==> src/rtl/i2c_bit_ctrl.sv <==
// I2C master bit engine: runs one START/STOP/WRITE/READ as four timed phases,
// driving open-drain enables and watching the filtered lines for stretch/arbitration.
module i2c_bit_ctrl #(
  parameter int PRE_W = 8
) (
  input  logic             clk,
  input  logic             rst_an,
  input  logic [PRE_W-1:0] prescale,
  input  logic [2:0]       cmd,
  input  logic             cmdValid,
  output logic             cmdReady,
  input  logic             txBit,
  input  logic             sclIn,
  input  logic             sdaIn,
  output logic             sclOe,
  output logic             sdaOe,
  output logic             rxBit,
  output logic             done,
  output logic             arbLost,
  output logic             busy
);

  localparam logic [2:0] IDLE = 3'd0, PH_A = 3'd1, PH_B = 3'd2, PH_C = 3'd3, PH_D = 3'd4;
  localparam logic [2:0] C_START = 3'd1, C_STOP = 3'd2, C_WRITE = 3'd3, C_READ = 3'd4;

  logic [2:0]       state;
  logic [2:0]       cmd_q;
  logic             tx_q;
  logic [PRE_W-1:0] pre_q;
  logic [PRE_W-1:0] cnt;

  logic accept, in_bc, stall, arb_loss;

  // {scl_pull, sda_pull} for a command in a given phase
  function automatic logic [1:0] line_lv(input logic [2:0] c, input logic tx,
                                         input logic [2:0] ph);
    logic lv_scl, lv_sda;
    lv_scl = (ph == PH_A) || (ph == PH_D && c != C_STOP);
    case (c)
      C_START: lv_sda = (ph == PH_C) || (ph == PH_D);
      C_STOP:  lv_sda = (ph == PH_A) || (ph == PH_B);
      C_WRITE: lv_sda = ~tx;
      default: lv_sda = 1'b0;
    endcase
    return {lv_scl, lv_sda};
  endfunction

  assign cmdReady = (state == IDLE);
  assign accept   = cmdValid && cmdReady && (cmd inside {[C_START:C_READ]});
  assign in_bc    = (state == PH_B) || (state == PH_C);
  // A low SCL while we release it is either a stretching slave or filter latency
  assign stall    = in_bc && !sclIn;
  assign arb_loss = in_bc && !sdaIn &&
                    ((cmd_q == C_WRITE && tx_q) || (cmd_q == C_STOP && state == PH_C));

  always_ff @(posedge clk or negedge rst_an) begin
    if (!rst_an) begin
      state   <= IDLE;
      cmd_q   <= 3'd0;
      tx_q    <= 1'b0;
      pre_q   <= '0;
      cnt     <= '0;
      sclOe   <= 1'b0;
      sdaOe   <= 1'b0;
      rxBit   <= 1'b0;
      done    <= 1'b0;
      arbLost <= 1'b0;
      busy    <= 1'b0;
    end else begin
      done    <= 1'b0;
      arbLost <= 1'b0;
      if (state == IDLE) begin
        if (accept) begin
          cmd_q            <= cmd;
          tx_q             <= txBit;
          pre_q            <= prescale;
          cnt              <= prescale;
          state            <= PH_A;
          {sclOe, sdaOe}   <= line_lv(cmd, txBit, PH_A);
        end
      end else if (arb_loss) begin
        state   <= IDLE;
        cnt     <= '0;
        sclOe   <= 1'b0;
        sdaOe   <= 1'b0;
        done    <= 1'b1;
        arbLost <= 1'b1;
        busy    <= 1'b0;
      end else if (!stall) begin
        if (cnt != '0) begin
          cnt <= cnt - 1'b1;
        end else if (state == PH_D) begin
          // Lines keep their PH_D levels while idle
          state <= IDLE;
          done  <= 1'b1;
          if (cmd_q == C_START) busy <= 1'b1;
          if (cmd_q == C_STOP)  busy <= 1'b0;
        end else begin
          if (state == PH_C && cmd_q == C_READ) rxBit <= sdaIn;
          state          <= state + 1'b1;
          cnt            <= pre_q;
          {sclOe, sdaOe} <= line_lv(cmd_q, tx_q, state + 1'b1);
        end
      end
    end
  end

endmodule

==> config.mk <==
export PLATFORM = asap7
export DESIGN_NAME = i2c_bit_ctrl
export DESIGN_NICKNAME = d
export VERILOG_FILES = /design/src/rtl/i2c_bit_ctrl.sv
export SDC_FILE = /design/constraint.sdc
export NUM_CORES = 1
export LEC_CHECK = 0
export BUFFER_PORTS_ARGS = -buffer_cell BUFx2_ASAP7_75t_R
export CORE_AREA = 1 1 9.8 7.4
export CORNER = BC
export DETAILED_ROUTE_END_ITERATION = 8
export DIE_AREA = 0 0 10.8 8.4
export PLACE_DENSITY = 0.76
export REMOVE_ABC_BUFFERS = 1
export SETUP_SLACK_MARGIN = 30.0
export SYNTH_ARGS = -nofsm -noshare
export SYNTH_HDL_FRONTEND = slang
export SYNTH_SLANG_ARGS = --single-unit
==> constraint.sdc <==
# times in ps, capacitances in fF
create_clock -name clk -period 205 [get_ports clk]
set_input_delay 30.75 -clock clk [delete_from_list [all_inputs] [get_ports clk]]
set_output_delay 30.75 -clock clk [all_outputs]
set_load 1 [all_outputs]
==> asap7_excerpts/config.mk <==
# Excerpt of asap7/config.mk
# The design's config.mk overrides what is set with ?=.
export DONT_USE_CELLS          = *x1p*_ASAP7* *xp*_ASAP7*
export DONT_USE_CELLS          += SDF* ICG*
export IO_PLACER_H             ?= M4
export IO_PLACER_V             ?= M5
export MIN_ROUTING_LAYER       ?= M2
export MIN_CLK_ROUTING_LAYER   ?= M4
export MAX_ROUTING_LAYER       ?= M7
==> asap7_excerpts/tech.lef <==
# Excerpt of asap7/lef/asap7_tech_1x_201209.lef
LAYER M2
  TYPE ROUTING ;
  DIRECTION HORIZONTAL ;
  WIDTH 0.018 ;
  PITCH 0.045 0.036 ;
END M2
LAYER M3
  TYPE ROUTING ;
  DIRECTION VERTICAL ;
  PITCH 0.036 ;
  WIDTH 0.018 ;
END M3
LAYER M4
  TYPE ROUTING ;
  DIRECTION HORIZONTAL ;
  PITCH 0.048 ;
  WIDTH 0.024 ;
END M4
LAYER M5
  TYPE ROUTING ;
  DIRECTION VERTICAL ;
  PITCH 0.048 ;
  WIDTH 0.024 ;
END M5
LAYER M6
  TYPE ROUTING ;
  DIRECTION HORIZONTAL ;
  PITCH 0.064 ;
  WIDTH 0.032 ;
END M6
LAYER M7
  TYPE ROUTING ;
  DIRECTION VERTICAL ;
  PITCH 0.064 ;
  WIDTH 0.032 ;
  TYPE ROUTING ;
  DIRECTION VERTICAL ;
END M7
# Excerpt of asap7/lef/asap7sc7p5t_28_R_1x_220121a.lef
SITE asap7sc7p5t
  CLASS CORE ;
  SIZE 0.054 BY 0.270 ;
END asap7sc7p5t
==> asap7_excerpts/setRC.tcl <==
# Excerpt of asap7/setRC.tcl
# kohm/um and fF/um, for estimates until the routed wires are extracted.
set_layer_rc -layer M2 -resistance 4.62311E-02 -capacitance 1.84542E-01
set_layer_rc -layer M3 -resistance 3.63251E-02 -capacitance 1.53955E-01
set_layer_rc -layer M4 -resistance 2.03083E-02 -capacitance 1.89434E-01
set_layer_rc -layer M5 -resistance 1.93005E-02 -capacitance 1.71593E-01
set_layer_rc -layer M6 -resistance 1.18619E-02 -capacitance 1.76146E-01
set_layer_rc -layer M7 -resistance 1.25311E-02 -capacitance 1.47030E-01
set_wire_rc -signal -resistance 3.23151E-02 -capacitance 1.73323E-01
set_wire_rc -clock -resistance 5.13971E-02 -capacitance 1.44549E-01
==> asap7_excerpts/cells.lib <==
/* An excerpt, not the whole library; the values are those that the flow read. It holds, for a
   selection of cell families, the type with the most total area after synthesis of the first run.
   Some cells of the worst setup path after synthesis of the first run are included. Some of that
   path's arcs have their delay table, with only the index points near the path's slews and loads.
   Where several tables fit an arc's edges, the slowest sets its delay; tables that set no delay on
   this path are left out. The other tables are samples, cut to their first index points. Units and
   nominal conditions, the same in each file, are given once. Other cells, attributes and tables are
   omitted. */
/* asap7/lib/NLDM/asap7sc7p5t_AO_RVT_FF_nldm_211120.lib.gz */
library (asap7sc7p5t_AO_RVT_FF_nldm_211120) {
  delay_model : table_lookup;
  capacitive_load_unit (1,ff);
  leakage_power_unit : "1pW";
  time_unit : "1ps";
  voltage_unit : "1V";
  nom_temperature : 0;
  nom_voltage : 0.77;
  operating_conditions (PVT_0P77V_0C) {
    process : 1;
    temperature : 0;
    voltage : 0.77;
  }
  lu_table_template (delay_template_7x7_x1) {
    variable_1 : input_net_transition;
    variable_2 : total_output_net_capacitance;
  }
  cell (AO21x1_ASAP7_75t_R) {
    area : 0.08748;
    leakage_power () {
      value : 82.0151;
    }
    pin (Y) {
      direction : output;
      function : "(A1 * A2) + (B)";
    }
    pin (A1) {
      direction : input;
      capacitance : 0.620008;
      rise_capacitance : 0.620008;
      fall_capacitance : 0.611597;
    }
    pin (A2) {
      direction : input;
      capacitance : 0.634173;
      rise_capacitance : 0.634173;
      fall_capacitance : 0.634001;
    }
    pin (B) {
      direction : input;
      capacitance : 0.634463;
      rise_capacitance : 0.626818;
      fall_capacitance : 0.634463;
    }
  }
  cell (AO32x2_ASAP7_75t_R) {
    area : 0.13122;
    pin (Y) {
      direction : output;
      function : "(A1 * A2 * A3) + (B1 * B2)";
      timing () {
        related_pin : "B1";
        timing_sense : positive_unate;
        timing_type : combinational;
        when : "(A1 * A2 * !A3 * B2)";
        cell_rise (delay_template_7x7_x1) {
          index_1 ("5, 10, 20");
          index_2 ("1.44, 2.88");
          values ( \
            "20.9609, 24.0668", \
            "22.4405, 25.5606", \
            "25.3464, 28.4376" \
          );
        }
      }
    }
    pin (A1) {
      direction : input;
      capacitance : 0.561922;
      rise_capacitance : 0.557314;
      fall_capacitance : 0.561922;
    }
    pin (A2) {
      direction : input;
      capacitance : 0.469544;
      rise_capacitance : 0.469544;
      fall_capacitance : 0.466521;
    }
    pin (A3) {
      direction : input;
      capacitance : 0.517215;
      rise_capacitance : 0.517215;
      fall_capacitance : 0.513595;
    }
    pin (B1) {
      direction : input;
      capacitance : 0.487359;
      rise_capacitance : 0.487359;
      fall_capacitance : 0.487201;
    }
    pin (B2) {
      direction : input;
      capacitance : 0.443631;
      rise_capacitance : 0.443631;
      fall_capacitance : 0.438858;
    }
  }
}
/* asap7/lib/NLDM/asap7sc7p5t_INVBUF_RVT_FF_nldm_220122.lib.gz */
library (asap7sc7p5t_INVBUF_RVT_FF_nldm_211120) {
  lu_table_template (delay_template_7x7_x1) {
    variable_1 : input_net_transition;
    variable_2 : total_output_net_capacitance;
  }
  cell (BUFx6f_ASAP7_75t_R) {
    area : 0.1458;
    pin (Y) {
      direction : output;
      function : "A";
      timing () {
        related_pin : "A";
        timing_sense : positive_unate;
        timing_type : combinational;
        cell_fall (delay_template_7x7_x1) {
          index_1 ("5, 10, 20, 40");
          index_2 ("5.76, 11.52");
          values ( \
            "13.293, 16.0337", \
            "14.9841, 17.745", \
            "18.0847, 20.795", \
            "22.59, 25.426" \
          );
        }
      }
    }
    pin (A) {
      direction : input;
      capacitance : 1.33316;
      rise_capacitance : 1.33316;
      fall_capacitance : 1.32962;
    }
  }
  cell (INVx1_ASAP7_75t_R) {
    area : 0.04374;
    pin (Y) {
      direction : output;
      function : "!A";
      timing () {
        related_pin : "A";
        timing_sense : negative_unate;
        timing_type : combinational;
        cell_fall (delay_template_7x7_x1) {
          index_1 ("10, 20, 40, 80");
          index_2 ("2.88, 5.76, 11.52");
          values ( \
            "11.3697, 17.9746, 31.2557", \
            "14.3589, 21.2492, 34.4354", \
            "18.6943, 27.2499, 40.9069", \
            "24.021, 35.6269, 53.035" \
          );
        }
      }
    }
    pin (A) {
      direction : input;
      capacitance : 0.683716;
      rise_capacitance : 0.683678;
      fall_capacitance : 0.683716;
    }
  }
}
/* asap7/lib/NLDM/asap7sc7p5t_OA_RVT_FF_nldm_211120.lib.gz */
library (asap7sc7p5t_OA_RVT_FF_nldm_211120) {
  cell (OAI21x1_ASAP7_75t_R) {
    area : 0.11664;
    leakage_power () {
      value : 91.5746;
    }
    pin (Y) {
      direction : output;
      function : "(!A1 * !A2) + (!B)";
    }
    pin (A1) {
      direction : input;
      capacitance : 1.23921;
      rise_capacitance : 1.23921;
      fall_capacitance : 1.22492;
    }
    pin (A2) {
      direction : input;
      capacitance : 1.07892;
      rise_capacitance : 1.07761;
      fall_capacitance : 1.07892;
    }
    pin (B) {
      direction : input;
      capacitance : 1.37889;
      rise_capacitance : 1.37827;
      fall_capacitance : 1.37889;
    }
  }
}
/* asap7/lib/NLDM/asap7sc7p5t_SIMPLE_RVT_FF_nldm_211120.lib.gz */
library (asap7sc7p5t_SIMPLE_RVT_FF_nldm_250407) {
  cell (NOR2x1_ASAP7_75t_R) {
    area : 0.08748;
    cell_leakage_power : 45.8729;
    leakage_power () {
      value : 45.8729;
    }
    pin (Y) {
      direction : output;
      function : "(!A * !B)";
    }
    pin (A) {
      direction : input;
      capacitance : 1.08944;
      rise_capacitance : 1.05275;
      fall_capacitance : 1.08944;
    }
    pin (B) {
      direction : input;
      capacitance : 1.10419;
      rise_capacitance : 1.10419;
      fall_capacitance : 1.10223;
    }
  }
}
/* asap7/lib/NLDM/asap7sc7p5t_SEQ_RVT_FF_nldm_220123.lib */
library (asap7sc7p5t_SEQ_RVT_FF_nldm_220123) {
  lu_table_template (delay_template_7x7) {
    variable_1 : input_net_transition;
    variable_2 : total_output_net_capacitance;
  }
  power_lut_template (passive_power_template_7x1) {
    variable_1 : input_transition_time;
  }
  cell (DFFASRHQNx1_ASAP7_75t_R) {
    area : 0.37908;
    leakage_power () {
      value : 190.671;
    }
    pin (QN) {
      direction : output;
      function : "IQN";
      timing () {
        related_pin : "CLK";
        timing_sense : non_unate;
        timing_type : rising_edge;
        cell_rise (delay_template_7x7) {
          index_1 ("5, 10, 20");
          index_2 ("2.88, 5.76");
          values ( \
            "46.3054, 55.9834", \
            "47.8334, 57.5094", \
            "50.5411, 60.2201" \
          );
        }
      }
    }
    pin (CLK) {
      direction : input;
      capacitance : 0.503152;
      rise_capacitance : 0.503152;
      fall_capacitance : 0.502958;
      internal_power () {
        when : "(!D * !RESETN * !SETN * !QN)";
        rise_power (passive_power_template_7x1) {
          index_1 ("5, 10");
          values ( \
            "0.3345, 0.32966" \
          );
        }
      }
    }
    pin (D) {
      direction : input;
      capacitance : 0.623429;
      rise_capacitance : 0.623429;
      fall_capacitance : 0.620511;
    }
    pin (RESETN) {
      direction : input;
      capacitance : 0.802909;
      rise_capacitance : 0.802909;
      fall_capacitance : 0.800303;
    }
    pin (SETN) {
      direction : input;
      capacitance : 1.16446;
      rise_capacitance : 1.16211;
      fall_capacitance : 1.16446;
    }
    ff (IQN,IQNN) {
      clear : "!SETN";
      clocked_on : "CLK";
      next_state : "!D";
      preset : "!RESETN";
    }
  }
}
Word level (Yosys, flattened, before mapping)
Index checks and enable logic that the tools add are counted.
{"block": "word_totals", "reg_bits": 29, "latchBits": 0, "mem_bits_rw": 0, "rom_bits": 0, "input_bits": 17, "output_inout_bits": 7, "wordCells": 109, "memories": 0}
{"block": "op_classes", "add_sub_neg": 2, "n_mul": 0, "n_div": 0, "magnitude_cmp": 2, "eq_ne": 21, "shifts": 0, "mux": 39, "bitwise_logic": 7, "reduce_logical": 27}
{"op": "8-bit two-way mux", "count": 6}
{"op": "1-bit two-way mux", "count": 25}
{"op": "3-bit by 2-bit equality test with 1-bit output (second input constant)", "count": 8}
{"op": "3-bit two-way mux", "count": 6}
{"op": "1-bit logical AND", "count": 10}
{"op": "3-bit equality test (second input constant)", "count": 3}
{"op": "8-bit nonzero test", "count": 1}
{"op": "8-bit by 1-bit subtractor with 8-bit output (second input constant)", "count": 1}
{"op": "1-bit NOT", "count": 7}
{"op": "3-bit by 1-bit equality test with 1-bit output (second input constant)", "count": 2}
{"op": "3-bit by 2-bit != test with 1-bit output (second input constant)", "count": 2}
{"op": "3-bit != test (second input constant)", "count": 2}
{"op": "3-bit AND reduction", "count": 2}
{"op": "6-bit AND reduction", "count": 1}
{"op": "1-bit logical OR", "count": 5}
{"op": "5-bit AND reduction", "count": 1}
{"op": "2-bit by 1-bit != test with 1-bit output (second input constant)", "count": 2}
{"op": "4-bit != test (second input constant)", "count": 1}
{"op": "4-bit AND reduction", "count": 1}
{"op": "3-bit by 1-bit adder with 3-bit output (second input constant)", "count": 1}
{"op": "3-bit by 1-bit greater-or-equal comparator with 1-bit output (second input constant)", "count": 1}
{"op": "3-bit less-or-equal comparator (second input constant)", "count": 1}
{"op": "3-bit logical NOT", "count": 1}
{"op": "1-bit one-hot mux with 3 select lines", "count": 1}
{"op": "other kinds (6)", "count": 7}

Logic depth before layout (Yosys ltp)
Gate-level depths: netlist of the first run.
{"block": "logic_depth", "depth_word": 9, "ltp_mapped": 8}

Worst setup path after synthesis of the first run
No wires, ideal clock.
{"block": "synth_path", "path_type": "reg2reg", "from": "register state[0]", "to": "register cnt[6]", "setup_time_ps": 14.8, "t_arrival_ps": 184.0, "slack_ps": 6.2, "path_stages_with_launch": 7, "path_buffers": 1, "path_cell_list": "DFFASRHQNx1 -> INVx1 -> AO32x1 -> BUFx6f -> AOI21x1 -> AO211x2 -> AO32x2"}
{"block": "synth_between", "elab_chain_len": 6, "word_cells_on_any_way": 18, "cone_classes": "eq/ne: 6; mux: 2; reduce/logical: 10"}
{"element": "start: declaration", "line_no": "26", "rtl": "logic [2:0] state;"}
{"element": "start signal: assignment", "line_no": "100", "rtl": "state <= state + 1'b1;"}
{"element": "3-bit by 2-bit equality test with 1-bit output, on equally long branches", "line_no": "50, 54"}
{"element": "1-bit logical OR or 1-bit logical AND (tied branches)", "line_no": "50, 54"}
{"element": "1-bit logical AND or 1-bit logical OR (tied branches)", "line_no": "53, 54"}
{"element": "1-bit logical AND", "line_no": "53", "rtl": "assign arb_loss = in_bc && !sdaIn &&"}
{"element": "4-bit != test (no line) (tied with other cells)"}
{"element": "3-bit AND reduction (no line) or 8-bit two-way mux (tied branches)"}
{"element": "end signal: assignment", "line_no": "77", "rtl": "cnt <= prescale;"}
{"element": "end signal: assignment", "line_no": "91", "rtl": "cnt <= cnt - 1'b1;"}
{"element": "end signal: assignment", "line_no": "101", "rtl": "cnt <= pre_q;"}
{"element": "end: declaration", "line_no": "30", "rtl": "logic [PRE_W-1:0] cnt;"}
Several ways; a longest one is shown, not always the timed one.
A chain may end at the register's enable or synchronous reset.

Final worst setup path of the first run
{"block": "layout_path", "from": "register state[1]", "to": "register state[2]"}
{"block": "layout_between", "elab_chain_len": 6, "word_cells_on_any_way": 22, "cone_classes": "add/sub: 1; eq/ne: 6; mux: 5; reduce/logical: 10"}
{"element": "3-bit by 1-bit adder with 3-bit output (tied with other cells)", "line_no": "100"}
{"element": "3-bit two-way mux (tied with other cells)", "line_no": "92", "rtl": "end else if (state == PH_D) begin"}
{"element": "3-bit two-way mux (tied with other cells)", "line_no": "90", "rtl": "if (cnt != '0) begin"}
{"element": "3-bit two-way mux or 1-bit logical AND (tied branches)", "line_no": "89, 53"}
{"element": "3-bit two-way mux (tied with other cells)", "line_no": "81", "rtl": "end else if (arb_loss) begin"}
{"element": "3-bit two-way mux or 3-bit AND reduction (tied branches)"}
Several ways; a longest one is shown, not always the timed one. The select of a mux whose other input is x is not followed.

Cells and area after synthesis of the first run, for the excerpt's cell types
{"lib_cell": "DFFASRHQNx1", "count": 29, "area_um2": 10.993}
{"lib_cell": "AO21x1", "count": 19, "area_um2": 1.662}
{"lib_cell": "NOR2x1", "count": 15, "area_um2": 1.312}
{"lib_cell": "OAI21x1", "count": 10, "area_um2": 1.166}
{"lib_cell": "INVx1", "count": 19, "area_um2": 0.831}
{"lib_cell": "BUFx6f", "count": 3, "area_um2": 0.437}
{"lib_cell": "AO32x2", "count": 1, "area_um2": 0.131}
{"lib_cell": "other types (32)", "count": 102, "area_um2": 11.358}
{"lib_cell": "total", "count": 198, "area_um2": 27.892}

Slew, load and delay along the worst setup path after synthesis of the first run
No wires, ideal clock.
{"block": "synth_launch", "path_type": "reg2reg", "launch_clk_at_ps": 0.0}
{"lib_cell": "DFFASRHQNx1", "pins": "CLK -> QN", "edge_in_out": "rise -> rise", "input_slew_ps": 0.0, "fanout": 4, "output_load_fF": 4.20, "arc_delay_ps": 49.2, "t_out_ps": 49.2}
{"lib_cell": "INVx1", "pins": "A -> Y", "edge_in_out": "rise -> fall", "input_slew_ps": 35.0, "fanout": 5, "output_load_fF": 3.67, "arc_delay_ps": 19.8, "t_out_ps": 69.0}
{"lib_cell": "AO32x1", "pins": "A2 -> Y", "edge_in_out": "fall -> fall", "input_slew_ps": 25.3, "fanout": 1, "output_load_fF": 1.33, "arc_delay_ps": 26.8, "t_out_ps": 95.8}
{"lib_cell": "BUFx6f", "pins": "A -> Y", "edge_in_out": "fall -> fall", "input_slew_ps": 11.6, "fanout": 7, "output_load_fF": 5.89, "arc_delay_ps": 15.6, "t_out_ps": 111.4}
{"lib_cell": "AOI21x1", "pins": "A1 -> Y", "edge_in_out": "fall -> rise", "input_slew_ps": 8.5, "fanout": 7, "output_load_fF": 8.38, "arc_delay_ps": 27.6, "t_out_ps": 139.0}
{"lib_cell": "AO211x2", "pins": "C -> Y", "edge_in_out": "rise -> rise", "input_slew_ps": 53.4, "fanout": 1, "output_load_fF": 0.49, "arc_delay_ps": 25.1, "t_out_ps": 164.2}
{"lib_cell": "AO32x2", "pins": "B1 -> Y", "edge_in_out": "rise -> rise", "input_slew_ps": 7.2, "fanout": 1, "output_load_fF": 0.62, "arc_delay_ps": 19.8, "t_out_ps": 184.0}
{"block": "synth_path_end", "t_arrival_ps": 184.0, "required_time_ps": 190.2, "slack_ps": 6.2}

==> run metrics, run 1 <==
worst hold slack 3.46 ps; power share of the sequential group 24.7%; pin count of the biggest net entering global routing 30; Gate Count Post-Synth 198; Final Non-Filler Cells 338; area delta synth->final 35.1%; top-count cell post-synth DFFASRHQNx1; Worst Setup Start Kind flop; Peak VDD IR 17.1 mV; drt wl/cell 1.84 um; Yosys warnings 1; length of routed wiring on M2 225 um; routed via count 2,341; M4 capacity usage during global routing 3.47%; Most Crowded Layer GR M2; asr flop ratio synth 100%; CTS Buffer Depth 2; vias in the first global route 1,956; grt M3 use 13.2%; crit path kind flop to flop; PnR Total Power 0.00174 W; P_int 0.00107 W; Total Routing Usage GR 8.02%; height of the die 8.40 um; HPWL Detailed 431 um; Comb power frac 64.9%; Final setup violation count 0; #FFs+latches synth 29; Inst Count DP 309; die footprint 90.7 sq um; largest area contributor in the netlist DFFASRHQNx1; commonest cells in the synthesized netlist DFFASRHQNx1 (29), AO21x1 (19), INVx1 (19); fin util 69.4%; period utilization 97.5%; Max-Slew Margin vs Limit 71.4%; CTS tree built; clk root buf BUFx2; crit path time final 200 ps; routed wl M4 106 um; I/O pin count 24; number of port buffers 23; Mapped Area 27.9 sq um; Power per Cell Area 46,300 nW/um^2; clk sinks 29; Multi-input gate area 15.6 sq um; synth unique cells 39; pre-CTS setup slack 1.99 ps; Initial Util 51.3%; layout cell share with drive strength beyond 1 45.2%; first-pass GRT wire length 915 um; GR Layer Usage M2 21.4%; worst-margin pin slew 91.4 ps; Final Hold Vio Count 0; fill cell count 260; die width 10.8 um; M3 WL 275 um; status finished, final reports clean; sw frac 38.5%; post-synth top area share 39.4%; crit path max fanout 7; initial DRC count 51; Worst Setup End Kind flop; Antenna Nets Post-Route 0; Max Freq 5000 MHz; Hold WC Path Type primary input to asynchronous set/reset pin; RSZ-0062 raised after global routing yes; Area contributors post-synth DFFASRHQNx1 (39%), AO21x1 (6.0%), NOR2x1 (4.7%); n_diodes 0; Final Max Slew Viols 0; worst skew pair latency 38 ps; Most used DFF post-synth DFFASRHQNx1; Final #Nets 308; power share of the clock group 10.5%; drt pass-1 iters 3; sequential-to-total area share from yosys stat 39.4%; max_cap viols 0; Static Leak 21.4 nW; hold_buf cts 0; Worst EP arrival 226 ps; CTS buffer count 5; Residual DRC 0; Clock Skew 3.30 ps; final wirelength 622 um; Congestion Overflow GR 0; post-route setup slack 5.17 ps; gpl congestion 0.529; CP required 232 ps; core area 54.3 sq um; CTS clock-pin slew for the worst setup and hold paths 22 ps; Net Sw Power 0.000671 W; Synth Area per Inst 0.141 sq um; vias per std cell 6.93; row cnt 23; register area 11.0 sq um; worst reg2reg path depth 6; CTS HTree Levels 2
==> critical path, cell delays in order (launching register included) <==
cell         delay (ps)
DFFASRHQNx1          57
NAND3x1              15
INVx2                17
AND4x2               34
AO21x1               16
AND4x1               26
AO221x1              21
==> cells by family after synthesis <==
family,count (synthesis),share of synthesized area [%]
buf+inv,32,7.16
xor+xnor,4,2.30
compound gates,67,27.7
flops,29,39.4
other cells,1,0.157
simple gates,65,23.3
==> power groups by stage <==
stage / clock [W] / combinational, W / sequential, W
floorplan: 0 / 0.000664 / 0.000467
global placement: 0 / 0.000920 / 0.000429
detailed placement: 0 / 0.000928 / 0.000430
CTS: 0.000184 / 0.00103 / 0.000422
global route: 0.000189 / 0.00117 / 0.000435
finish: 0.000183 / 0.00113 / 0.000430
==> state kept, by name, summed over array words and instances (netlist names) <==
name and count:
cnt 8, pre_q 8, cmd_q 3, state 3, arbLost 1, busy 1
done 1, rxBit 1, sclOe 1, sdaOe 1, tx_q 1
==> final cells by class <==
cell class	instances	area share [%]
tie	29	3.37
clock buffer	7	2.21
inverter	22	2.71
tap	46	3.56
clock inverter	1	0.232
sequential	29	29.2
timing repair buffer	68	17.3
multi-input combinational	136	41.4
==> metal layers <==
metal	share of wire [%]	vias up
M1	-	858
M2	36	1275
M3	44	191
M4	17	17
M5	2.3	0
M6	0	0
M7	0	-
==> layout by cell type (no fill, tap or decap), types with 3 or more instances in the layout <==
cell type / synthesis / layout
NAND2x2: 1 / 4
OA211x2: 4 / 4
AND3x1: 10 / 9
OA21x2: 10 / 10
AO22x1: 3 / 3
NOR2x1: 15 / 8
INVx2: 3 / 4
OAI21x1: 10 / 10
AO21x1: 19 / 18
AND4x2: 2 / 3
AND2x2: 4 / 4
AOI21x1: 5 / 5
INVx1: 19 / 18
OR3x1: 4 / 4
NAND2x1: 12 / 9
TIEHIx1: 1 / 29
AO32x1: 5 / 4
BUFx3: 3 / 32
BUFx2: 4 / 27
DFFASRHQNx1: 29 / 29
NOR2x2: 0 / 7
AND4x1: 5 / 4
BUFx6f: 3 / 12
AND5x1: 3 / 3
==> worst paths after layout <==
| check | startpoint | end | slack [ps] |
|---|---|---|---|
| min in group clk | txBit | tx_q | 4 |
| hold / removal | rst_an | pre_q[2] | 3 |
| setup reg to reg | state[1] | state[2] | 5 |
| setup / recovery | state[1] | state[2] | 5 |
| hold reg to reg | sclOe | sclOe | 41 |
| max in group asynchronous | rst_an | busy | 181 |
==> metrics by stage <==
step | cell area, sq um | setup TNS [ps]
finish | 37.7 | 0
global route | 37.7 | 0
CTS | 35.6 | 0
detailed placement | 33.2 | 0
global placement | 33.2 | 0
floorplan | 28.1 | -356
==> repair_timing <==
| action | CTS | global route |
|---|---|---|
| pin swaps | 11 | 16 |
| setup buffers | 10 | 8 |
| resized for setup | 16 | 24 |
| setup endpoints to repair | 26 | 28 |
| hold endpoints to repair | 0 | 0 |
| gates cloned | 1 | 2 |
(Power assumes the default switching activity.)
==> run 2, diff against run 1 <==
Settings changed: REMOVE_ABC_BUFFERS 1 to unset.
==> run 2 against run 1 <==
Effect of this change:
- sequential power fell by 3%
- via count fell by 6.4%
- setup slack improved by 1.7 ps
- critical path depth rose by 1
- critical endpoint is now cnt[3]
- highest routed layer unchanged
==> run metrics, run 2 (synthesized netlist as in run 1, its figures left out) <==
RSZ-0062 raised after global routing yes; drt wl/cell 1.69 um (-8.4%); hold_buf cts 0 (unchanged); setup TNS 0 ps (unchanged); Worst Setup End Kind flop; Worst R2R Setup Slack 7 ps (+2 ps); die width 10.8 um (unchanged); most frequent cells in the layout BUFx3 (36), DFFASRHQNx1 (29), TIEHIx1 (29); initial DRC count 63 (+24%); area delta synth->final 31.1%; PnR Total Power 0.00171 W (-1.8%); pin count of the biggest net entering global routing 30 (unchanged); CTS Buffer Depth 2 (unchanged); CP required 231 ps (about the same); commonest non-fill, non-tap cell in the layout BUFx3; I/O pin count 24 (unchanged); Hold WC Path Type primary input to asynchronous set/reset pin; clk root buf BUFx2; Max-Slew Margin vs Limit 69.8% (-1.6 points); worst-path cell chain BUFx3, AND2x4, AO32x2, AOI21x1, BUFx6f, AO32x1, OA21x2; Worst Setup Start Kind flop; layout cell share with drive strength beyond 1 42.6% (-2.6 points); Static Leak 20.4 nW (-5.0%); top flop regs cnt x8, pre_q x8; Max Freq 5050 MHz (+0.85%); CTS HTree Levels 2 (unchanged); status finished, final reports clean; Final setup violation count 0 (unchanged); max_cap viols 0 (unchanged); CP peak stage delay 45 ps (-12 ps); HPWL Detailed 411 um (-4.5%); CTS buffer count 5 (unchanged); critical path's slowest cell DFFASRHQNx1; Antenna Nets Post-Route 0 (unchanged); Peak VDD IR 15.5 mV (-8.9%); Clock Skew 3.35 ps (+0.0424 ps); fin util 67.3% (-2.0 points); number of port buffers 23 (unchanged); drt pass-1 iters 4 (+1); final wirelength 565 um (-9.2%); height of the die 8.40 um (unchanged); vias per std cell 6.54 (-5.6%); vias in the first global route 2,018 (+3.2%); first-pass GRT wire length 915 um (unchanged); worst-margin pin slew 96.6 ps (+5.11 ps); Residual DRC 0 (unchanged); gpl congestion 0.550 (+4.0%); Worst EP arrival 224 ps (-3 ps); CTS tree built; crit path max fanout 7 (unchanged); clk sinks 29 (unchanged); period utilization 96.7% (-0.82 points); Total Routing Usage GR 8.14% (+0.12 points); Congestion Overflow GR 0 (unchanged); core area 54.3 sq um (unchanged); CTS clock-pin slew for the worst setup and hold paths 22 ps (about the same); Power per Cell Area 46,800 nW/um^2 (+1.1%); Final Hold Vio Count 0 (unchanged); row cnt 23 (unchanged); worst skew pair latency 38 ps (about the same); routed wl M4 71 um (-33%); length of routed wiring on M2 227 um (+0.89%); routed via count 2,191 (-6.4%); Final #Nets 305 (-0.97%); n_diodes 0 (unchanged); die footprint 90.7 sq um (unchanged); M3 WL 250 um (-9.1%); Final Max Slew Viols 0 (unchanged); crit path kind flop to flop; cell class contributing the biggest share of worst-path delay compound AO/OA/AOI/OAI gates; Initial Util 51.3% (unchanged); crit path time final 198 ps (-1.68 ps); CP bufs+invs 2 (+1)
run 2: power by group:
| group | leakage, nW | switching [W] | internal [W] | total [W] |
|---|---|---|---|---|
| combinational | 16.3 | 0.000498 | 0.000611 | 0.00111 |
| clock | 0.750 | 0.0000749 | 0.000109 | 0.000184 |
| sequential | 3.35 | 0.0000715 | 0.000346 | 0.000418 |
| total | 20.4 | 0.000645 | 0.00107 | 0.00171 |
run 2: layout make-up:
| type | count | area (sq um) |
|---|---|---|
| clock buffer | 8 | 0.948 |
| fill | 279 | 17.8 |
| inverter | 22 | 1.05 |
| multi-input combinational | 136 | 15.2 |
| sequential | 29 | 11.0 |
| tap | 46 | 1.34 |
| tie | 29 | 1.27 |
| timing repair buffer | 65 | 5.77 |
run 2: stage by stage:
stage	setup WS [ps]	hold WS (ps)	area, sq um	cells
2_1_floorplan	9.75	13.8	29.2	226
3_3_place_gp	7.99	39.7	33.2	307
3_5_place_dp	3.84	40.3	33.2	307
4_1_cts	9.48	4.05	35.9	329
5_1_grt	4.11	1.88	36.6	335
6_report	6.86	2.52	36.6	335
run 2: path summary, 6_finish.rpt:
path                                   from       end  depth (start not counted)
worst max-delay path               state[2]    cnt[3]                          7
worst min-delay path                 rst_an  pre_q[3]                          1
worst max register to register     state[2]    cnt[3]                          7
worst min register to register        sclOe     sclOe                          1
max in group asynchronous            rst_an   arbLost                          1
min in group clk                prescale[2]  pre_q[2]                          2
run 2: worst reg2reg max path: cells and delay by family (launching register included):
family	cells	stage delay (ps)
compound gates	4	92
simple gates	1	14
buf+inv	2	36
flops	1	45
run 2: what timing repair did:
item | 4_1_cts | 5_1_grt
setup buffers | 14 | 6
pin swaps | 11 | 14
endpoints found under the setup margin | 26 | 23
gates resized for setup | 14 | 3
run 2: per-layer routing:
layer | global-route usage, % | share of wire (%)
M7 | 0 | 0
M6 | 0 | 0
M5 | 2.51 | 2.7
M4 | 3.93 | 13
M3 | 14.3 | 44
M2 | 19.5 | 40
